## config.mk

```make
export PLATFORM = ihp-sg13g2
export DESIGN_NAME = prism_comm_fifo_flat
export DESIGN_NICKNAME = d
export VERILOG_FILES = /design/src/rtl/prism_comm_fifo_if.sv /design/src/rtl/prism_comm_fifo.sv /design/src/flat_wrapper.sv
export SDC_FILE = /design/constraint.sdc
export NUM_CORES = 1
export LEC_CHECK = 0
export ABC_AREA = 1
export BUFFER_PORTS_ARGS = -buffer_cell sg13g2_buf_4
export CELL_PAD_IN_SITES_DETAIL_PLACEMENT = 1
export CELL_PAD_IN_SITES_GLOBAL_PLACEMENT = 1
export CORE_ASPECT_RATIO = 1.75
export CORE_MARGIN = 18
export CORE_UTILIZATION = 30
export DETAILED_ROUTE_END_ITERATION = 8
export GPL_TIMING_DRIVEN = 0
export PLACE_DENSITY_LB_ADDON = 0.3
export SYNTH_ARGS = -nofsm -noshare
export SYNTH_HDL_FRONTEND = slang
export SYNTH_SLANG_ARGS = --single-unit
```

## constraint.sdc

```tcl
create_clock -name clk -period 1.45 [get_ports clk]
set_input_delay 0.2175 -clock clk [delete_from_list [all_inputs] [get_ports clk]]
set_output_delay 0.2175 -clock clk [all_outputs]
set_load 0.01 [all_outputs]
```

## src/rtl/prism_comm_fifo_if.sv

```systemverilog
// rtl/prism_comm_fifo_if.sv - producer/consumer/control signal bundle for the comm byte FIFO
interface prism_comm_fifo_if #(
  parameter int AW    = 3,
  parameter int WIDTH = 8
);
  logic             clr;
  logic             push;
  logic [WIDTH-1:0] push_data;
  logic             pop;
  logic [WIDTH-1:0] pop_data;
  logic [AW:0]      level;
  logic             empty;
  logic             full;
  logic [AW:0]      thresh;
  logic             overflow;
  logic             underflow;
  logic             flag_clr;
  logic             irq;

  modport master (
    output clr, push, push_data, pop, thresh, flag_clr,
    input  pop_data, level, empty, full, overflow, underflow, irq
  );

  modport slave (
    input  clr, push, push_data, pop, thresh, flag_clr,
    output pop_data, level, empty, full, overflow, underflow, irq
  );
endinterface

```

## src/rtl/prism_comm_fifo.sv

```systemverilog
// rtl/prism_comm_fifo.sv - receive byte FIFO between the comm shift register and CPU reads
module prism_comm_fifo #(
  parameter int DEPTH = 8,
  parameter int AW    = 3,
  parameter int WIDTH = 8
) (
  input  logic               clk,
  input  logic               rst_n,
  prism_comm_fifo_if.slave   bus
);
  logic [WIDTH-1:0] mem_q [DEPTH];
  logic [AW-1:0]    rd_ptr_q, rd_ptr_d;
  logic [AW-1:0]    wr_ptr_q, wr_ptr_d;
  logic [AW:0]      level_q, level_d;
  logic             ovf_q, ovf_d;
  logic             unf_q, unf_d;
  logic             irq_q, irq_d;
  logic             empty, full;
  logic             pop_acc, push_acc, wr_en;

  assign empty = (level_q == '0);
  assign full  = (level_q == (AW+1)'(DEPTH));

  always_comb begin
    rd_ptr_d = rd_ptr_q;
    wr_ptr_d = wr_ptr_q;
    level_d  = level_q;
    ovf_d    = ovf_q;
    unf_d    = unf_q;
    pop_acc  = bus.pop && !empty;
    // A pop in the same cycle frees the slot, so a push into a full FIFO still lands.
    push_acc = bus.push && (!full || pop_acc);
    wr_en    = push_acc && !bus.clr;
    if (bus.clr) begin
      rd_ptr_d = '0;
      wr_ptr_d = '0;
      level_d  = '0;
      ovf_d    = 1'b0;
      unf_d    = 1'b0;
    end else begin
      if (pop_acc)  rd_ptr_d = rd_ptr_q + 1'b1;
      if (push_acc) wr_ptr_d = wr_ptr_q + 1'b1;
      if (push_acc && !pop_acc)      level_d = level_q + 1'b1;
      else if (pop_acc && !push_acc) level_d = level_q - 1'b1;
      if (bus.flag_clr) begin
        ovf_d = 1'b0;
        unf_d = 1'b0;
      end
      // New events win over a same-cycle flag clear.
      if (bus.push && !push_acc) ovf_d = 1'b1;
      if (bus.pop && empty)      unf_d = 1'b1;
    end
    irq_d = ((bus.thresh != '0) && (level_d >= bus.thresh)) || ovf_d;
  end

  always_ff @(posedge clk or negedge rst_n) begin
    if (!rst_n) begin
      rd_ptr_q <= '0;
      wr_ptr_q <= '0;
      level_q  <= '0;
      ovf_q    <= 1'b0;
      unf_q    <= 1'b0;
      irq_q    <= 1'b0;
    end else begin
      rd_ptr_q <= rd_ptr_d;
      wr_ptr_q <= wr_ptr_d;
      level_q  <= level_d;
      ovf_q    <= ovf_d;
      unf_q    <= unf_d;
      irq_q    <= irq_d;
    end
  end

  // Storage is not reset; pop_data is masked while empty instead.
  always_ff @(posedge clk) begin
    if (wr_en) mem_q[wr_ptr_q] <= bus.push_data;
  end

  assign bus.pop_data  = empty ? '0 : mem_q[rd_ptr_q];
  assign bus.level     = level_q;
  assign bus.empty     = empty;
  assign bus.full      = full;
  assign bus.overflow  = ovf_q;
  assign bus.underflow = unf_q;
  assign bus.irq       = irq_q;
endmodule
```

## src/flat_wrapper.sv

```systemverilog
// flat-port wrapper written by rule: the top's interface ports become plain ports
module prism_comm_fifo_flat 
#(
  parameter int DEPTH = 8,
  parameter int AW    = 3,
  parameter int WIDTH = 8
)
  (clk, rst_n, bus_clr, bus_push, bus_push_data, bus_pop, bus_thresh, bus_flag_clr, bus_pop_data, bus_level, bus_empty, bus_full, bus_overflow, bus_underflow, bus_irq);
  prism_comm_fifo_if #(.AW(AW), .WIDTH(WIDTH)) bus_i ();
  input  logic clk;
  input  logic rst_n;
  input wire logic [$bits(bus_i.clr)-1:0] bus_clr;
  input wire logic [$bits(bus_i.push)-1:0] bus_push;
  input wire logic [$bits(bus_i.push_data)-1:0] bus_push_data;
  input wire logic [$bits(bus_i.pop)-1:0] bus_pop;
  input wire logic [$bits(bus_i.thresh)-1:0] bus_thresh;
  input wire logic [$bits(bus_i.flag_clr)-1:0] bus_flag_clr;
  output wire logic [$bits(bus_i.pop_data)-1:0] bus_pop_data;
  output wire logic [$bits(bus_i.level)-1:0] bus_level;
  output wire logic [$bits(bus_i.empty)-1:0] bus_empty;
  output wire logic [$bits(bus_i.full)-1:0] bus_full;
  output wire logic [$bits(bus_i.overflow)-1:0] bus_overflow;
  output wire logic [$bits(bus_i.underflow)-1:0] bus_underflow;
  output wire logic [$bits(bus_i.irq)-1:0] bus_irq;
  assign bus_i.clr = bus_clr;
  assign bus_i.push = bus_push;
  assign bus_i.push_data = bus_push_data;
  assign bus_i.pop = bus_pop;
  assign bus_i.thresh = bus_thresh;
  assign bus_i.flag_clr = bus_flag_clr;
  assign bus_pop_data = bus_i.pop_data;
  assign bus_level = bus_i.level;
  assign bus_empty = bus_i.empty;
  assign bus_full = bus_i.full;
  assign bus_overflow = bus_i.overflow;
  assign bus_underflow = bus_i.underflow;
  assign bus_irq = bus_i.irq;
  prism_comm_fifo #(.DEPTH(DEPTH), .AW(AW), .WIDTH(WIDTH)) u_core (.clk(clk), .rst_n(rst_n), .bus(bus_i));
endmodule
```

Word level (Yosys, flattened, before mapping) --
Memories as Yosys holds them, arrays and structs flattened. Index checks and enable logic that the tools add are counted.
Word-level totals: flip-flop bits (word level) 13, bits in latches 0, output and inout bits 17, memories 1, bits in read-only memories 0, bits in writable memories 64, input port bits 18
Operators by class: mux-type cells 16, $mul 0, reduce and logical (&&, ||, !) cells 20, shift operators 0, div/mod/pow operators 0, bitwise gates (word level) 0, magnitude comparators 1, eq/ne operators 1, $add $sub $neg 4
Memories:
- u_core.mem_q | words 8, width 8, rd ports 1, clocked after memory_dff 0, write ports 1, RTL line prism_comm_fifo.sv:11 | logic [WIDTH-1:0] mem_q [DEPTH];
Operators by type and width (count):
- 3-bit 2-to-1 mux | 4
- 4-bit 2-to-1 mux | 3
- 1-bit logical AND | 8
- 1-bit 2-to-1 mux | 8
- 8-bit 2-to-1 mux | 1
- 3-bit by 1-bit adder with 3-bit output, second input constant | 2
- 1-bit zero test | 5
- 4-bit by 1-bit adder with 4-bit output, second input constant | 1
- 4-bit == test, second input constant | 1
- 4-bit greater-or-equal comparator | 1
- 4-bit zero test | 1
- 2-bit nonzero test | 2
- 4-bit nonzero test | 1
- 4-bit by 1-bit subtractor with 4-bit output, second input constant | 1
- 3-bit nonzero test | 1
- 1-bit logical OR | 2

Longest topological paths before layout --
depth in word-level cells 13, mapped depth 14, mapped depth without buffers 14

Worst setup path before layout --
Ideal clock, no wire load.
path kind reg2reg, start register u_core.level_q[0], in the netlist u_core.bus.level[0], end memory u_core.mem_q[6][5], required time 1.322 ns, data arrival time 1.098 ns, slack 0.224 ns, cell stages (with the launch flop) 8, library setup time 0.128 ns, cells stage by stage dfrbpq_1 -> nor2_2 -> nand4_1 -> nand4_1 -> nor3_2 -> buf_2 -> nand2_1 -> o21ai_1
Between the ends: cells in the longest elaborated chain, start to end 8, elaborated cells on any way between the ends 10, classes of those cells eq/ne: 1; mux: 2; reduce/logical: 7
RTL lines:
- start: declaration | RTL line prism_comm_fifo.sv:14 | logic [AW:0] level_q, level_d;
- start signal: assignment | RTL line prism_comm_fifo.sv:67 | level_q <= level_d;
- 4-bit zero test | RTL line prism_comm_fifo.sv:21 | assign empty = (level_q == '0);
- 1-bit zero test | RTL line prism_comm_fifo.sv:30 | pop_acc = bus.pop && !empty;
- 1-bit logical AND | RTL line prism_comm_fifo.sv:30
- 1-bit logical OR (*) | RTL line prism_comm_fifo.sv:32 | push_acc = bus.push && (!full || pop_acc);
- 1-bit logical AND (*) | RTL line prism_comm_fifo.sv:32
- 1-bit logical AND (*) | RTL line prism_comm_fifo.sv:33 | wr_en = push_acc && !bus.clr;
- 1-bit 2-to-1 mux (*) | RTL line prism_comm_fifo.sv:76 | if (wr_en) mem_q[wr_ptr_q] <= bus.push_data;
- 1-bit 2-to-1 mux (implied by the code) (*) | RTL line prism_comm_fifo.sv:76
- end: declaration | RTL line prism_comm_fifo.sv:11
Mark *: on every way between the ends. The rest lies on a longest branch, timed or not.

Worst setup path after layout --
start register u_core.rd_ptr_q[2], end output bus_pop_data[4]
Between the ends: cells in the longest elaborated chain, start to end 2
RTL lines:
- start: declaration | RTL line prism_comm_fifo.sv:12 | logic [AW-1:0] rd_ptr_q, rd_ptr_d;
- start signal: assignment | RTL line prism_comm_fifo.sv:65 | rd_ptr_q <= rd_ptr_d;
- memory read 8 x 8 bit
- 8-bit 2-to-1 mux | RTL line prism_comm_fifo.sv:79 | assign bus.pop_data = empty ? '0 : mem_q[rd_ptr_q];
- end: declaration | RTL line flat_wrapper.sv:18 | output wire logic [$bits(bus_i.pop_data)-1:0] bus_pop_data;
Every way passes these cells.

==> out/qor.yml <==
cp_top_family: "buffers and inverters"
slew_violations: 0
die-area_um2: 35390
p_leak_nw: 782.0
grt_pass1_wl_um: 27450
crit_required_ns: 1.23
cts_tree: "built"
core.rowCount: 52
p_total_mw: 6.757
worstMarginPinSlew_ns: 0.2699
synth_top_area_cell: "dfrbpq_1"
cap_violations: 0
syn_inst: 449
worstRegToRegCells: 14
fin_crit_sh_pct: 103.2
taps: 0
fmax_mhz: 668.0
root_buffer: "buf_8"
port_buffers: 34
path_buf_inv: 5
status: "finished with violations"
path_class: "register to output port"
synth_cell_type_count: 27
postLayoutCoreUtil_pct: 44.68
rr_startpoint: "u_core.bus.level[0]"
hold_violations: 0
drtAntennaViolNets: 0
crit_path_end_kind: "output port"
antenna_found_initial: 0
cp_slowest_stage_delay_ns: 0.24
r2r_end: "u_core.bus.irq"
syn2layout_area_growth_pct: 46.09
cp_slowest_cell: "dfrbpq_2"
final_nets: 669
hold_start: "bus_push_data[6]"
via_per_inst: 5.811
cts_made_buffers: 17
core_area_um2: 22360
cp_max_fo: 5
reg2reg_slack_ns: 0.02
synth.ff_latch_count: 77
start_kind: "register"
diodes: 0
final_common_cell: "o21ai_1"
holdBufCountCts: 0
maxSlewHeadroom_pct: 89.24
grt_pass1_vias: 3745
final_cell_mix: "o21ai_1, dfrbpq_1, nand2_1, tiehi, buf_1"
gr-total-overflow: 0
ioPinCount: 35
gp_congestion: 0.5332
worstPathArrival_ns: 1.28
drive_gt1_share_pct: 21.93
cts.sink_count: 77
h-tree-depth: 4
dp_hpwl_um: 13840
ys_seq_area_share_pct: 55.16
drtPass1Iterations: 4
wl_per_cell_um: 29.10
stdcell_count: 652
drv_fanout: 1
worstPathCellList: "inv_4, buf_8, buf_16, buf_1, o21ai_1, a21o_1, a21oi_2, buf_8"
peakVddDrop_v: 0.006274
clk_latency_ns: 0.30
grtUsageTotal_pct: 7.371
dp.cells: 567
syn_area_per_cell_um2: 15.23
hold_class: "primary input to register"
synth_top_area_share_pct: 55.16
synth_area_um2: 6838
vias: 3789
path_clk_slew_ns: 0.03
wl_um: 18970
drc: 0
grt_max_degree: 17
clock_path_buffers: 2
die_y_um: 235.7
cellPowerDensity_nw_per_um2: 676.4
start_util_pct: 30.58
rsz0062_at_grt: "yes"
ys_warn_count: 1
drtIter0Drc: 251
finalWorstSetupSlack_ns: -0.04691
hold_end: "u_core.mem_q[2][6]"
setup_viol: 8
min_delay_path_depth: 3
violations: "fanout limit, setup timing"
cpMostUsedCell: "buf_8"
min_period_ns: 1.497
synthTopCellsByArea: "dfrbpq_1, o21ai_1, a21oi_1"
clock_skew_ns: 0.007026
die_w_um: 150.1
cells by family (layout without fill, tap and decap cells):
logic type             count (synthesis)  count (layout)  synth area share, %
multiplexers                           1               1               0.2653
AND/OR/NAND/NOR                      146             146                17.25
buffers and inverters                 76             216                7.005
flip-flops                            77              77                55.16
AO/OA/AOI/OAI                        148             148                20.22
other                                  1              64               0.1061
registers in the layout, summed over array words and instances, names as in the netlist:
signal / cells
u_core.bus.overflow: 1
u_core.wr_ptr_q: 3
u_core.bus.level: 4
u_core.mem_q: 64
u_core.rd_ptr_q: 3
u_core.bus.underflow: 1
u_core.bus.irq: 1
how the worst max path moves through the flow:
| stage | from | end | slack, ns | depth (start not counted) |
|---|---|---|---|---|
| after detailed placement | u_core.bus.level[0] | u_core.mem_q[6][7] | -0.31 | 8 |
| after global routing | u_core.rd_ptr_q[2] | bus_pop_data[6] | -0.13 | 7 |
| final | u_core.rd_ptr_q[2] | bus_pop_data[4] | -0.05 | 8 |
| after global placement | bus_pop | u_core.mem_q[6][7] | -0.11 | 8 |
| after floorplan | u_core.bus.level[0] | u_core.mem_q[6][5] | 0.22 | 7 |
| after CTS | u_core.rd_ptr_q[2] | bus_pop_data[6] | -0.06 | 7 |
metrics by stage:
stage | setup TNS (ns) | cell area, µm² | hold slack, ns | setup slack [ns]
2_1_floorplan | 0 | 7296 | 0.2657 | 0.2239
3_3_place_gp | -0.8972 | 7789 | 0.2770 | -0.1051
3_5_place_dp | -8.316 | 7942 | 0.2826 | -0.3120
4_1_cts | -0.2259 | 9480 | 0.07230 | -0.05570
5_1_grt | -1.727 | 9990 | 0.06548 | -0.1307
6_report | -0.1701 | 9990 | 0.09042 | -0.04691
where the power goes:
group	internal (mW)	switching (mW)	total (mW)
sequential	3.28	0.103	3.38
combinational	0.448	0.559	1.01
clock	1.66	0.712	2.37
total	5.38	1.37	6.76
tightest hold or removal path: stages:
cell and delay [ns]:
buf_4 0.06, nand2_1 0.04, o21ai_1 0.04
metal layers:
metal	routed length, µm	share of wire (%)	GRT usage (%)	vias to the layer above
Metal1	-	-	-	1898
Metal5	0	0	0	-
Metal3	6458	34	9.341	107
Metal4	1065	5.6	0.3313	0
Metal2	11450	60	21.05	1784
what timing repair did:
| item | CTS | global route |
|---|---|---|
| setup endpoints to repair | 63 | 66 |
| resized for setup | 92 | 32 |
| pin swaps | 26 | 24 |
| endpoints found under the hold margin | 0 | 0 |
| setup buffers | 33 | 38 |
layout make-up:
class                   count  area, µm²
clock inverters             3      16.33
plain buffers              13      248.6
tie cells                  64      464.5
fillers                  1569      12370
repair buffers            124       1673
multi-input cells         295       2716
clock buffers              17      749.3
inverters                  59      339.3
flip-flops and latches     77       3783
Yosys cell counts:
library cell	number
or2_1	1
nor2b_2	2
nand2b_1	4
buf_1	9
nand2_1	69
buf_2	7
nand3_1	11
a21o_1	7
nand3b_1	1
a21oi_1	56
dfrbpq_1	77
nor3_1	5
inv_1	56
nor2_2	2
nor2_1	39
nand2_2	4
and2_1	1
inv_2	3
tiehi	1
a22oi_1	2
buf_8	1
mux2_1	1
nor3_2	3
o21ai_1	81
nor4_1	1
nand4_1	3
a221oi_1	2
No activity file was read; power rests on OpenSTA's default activity.
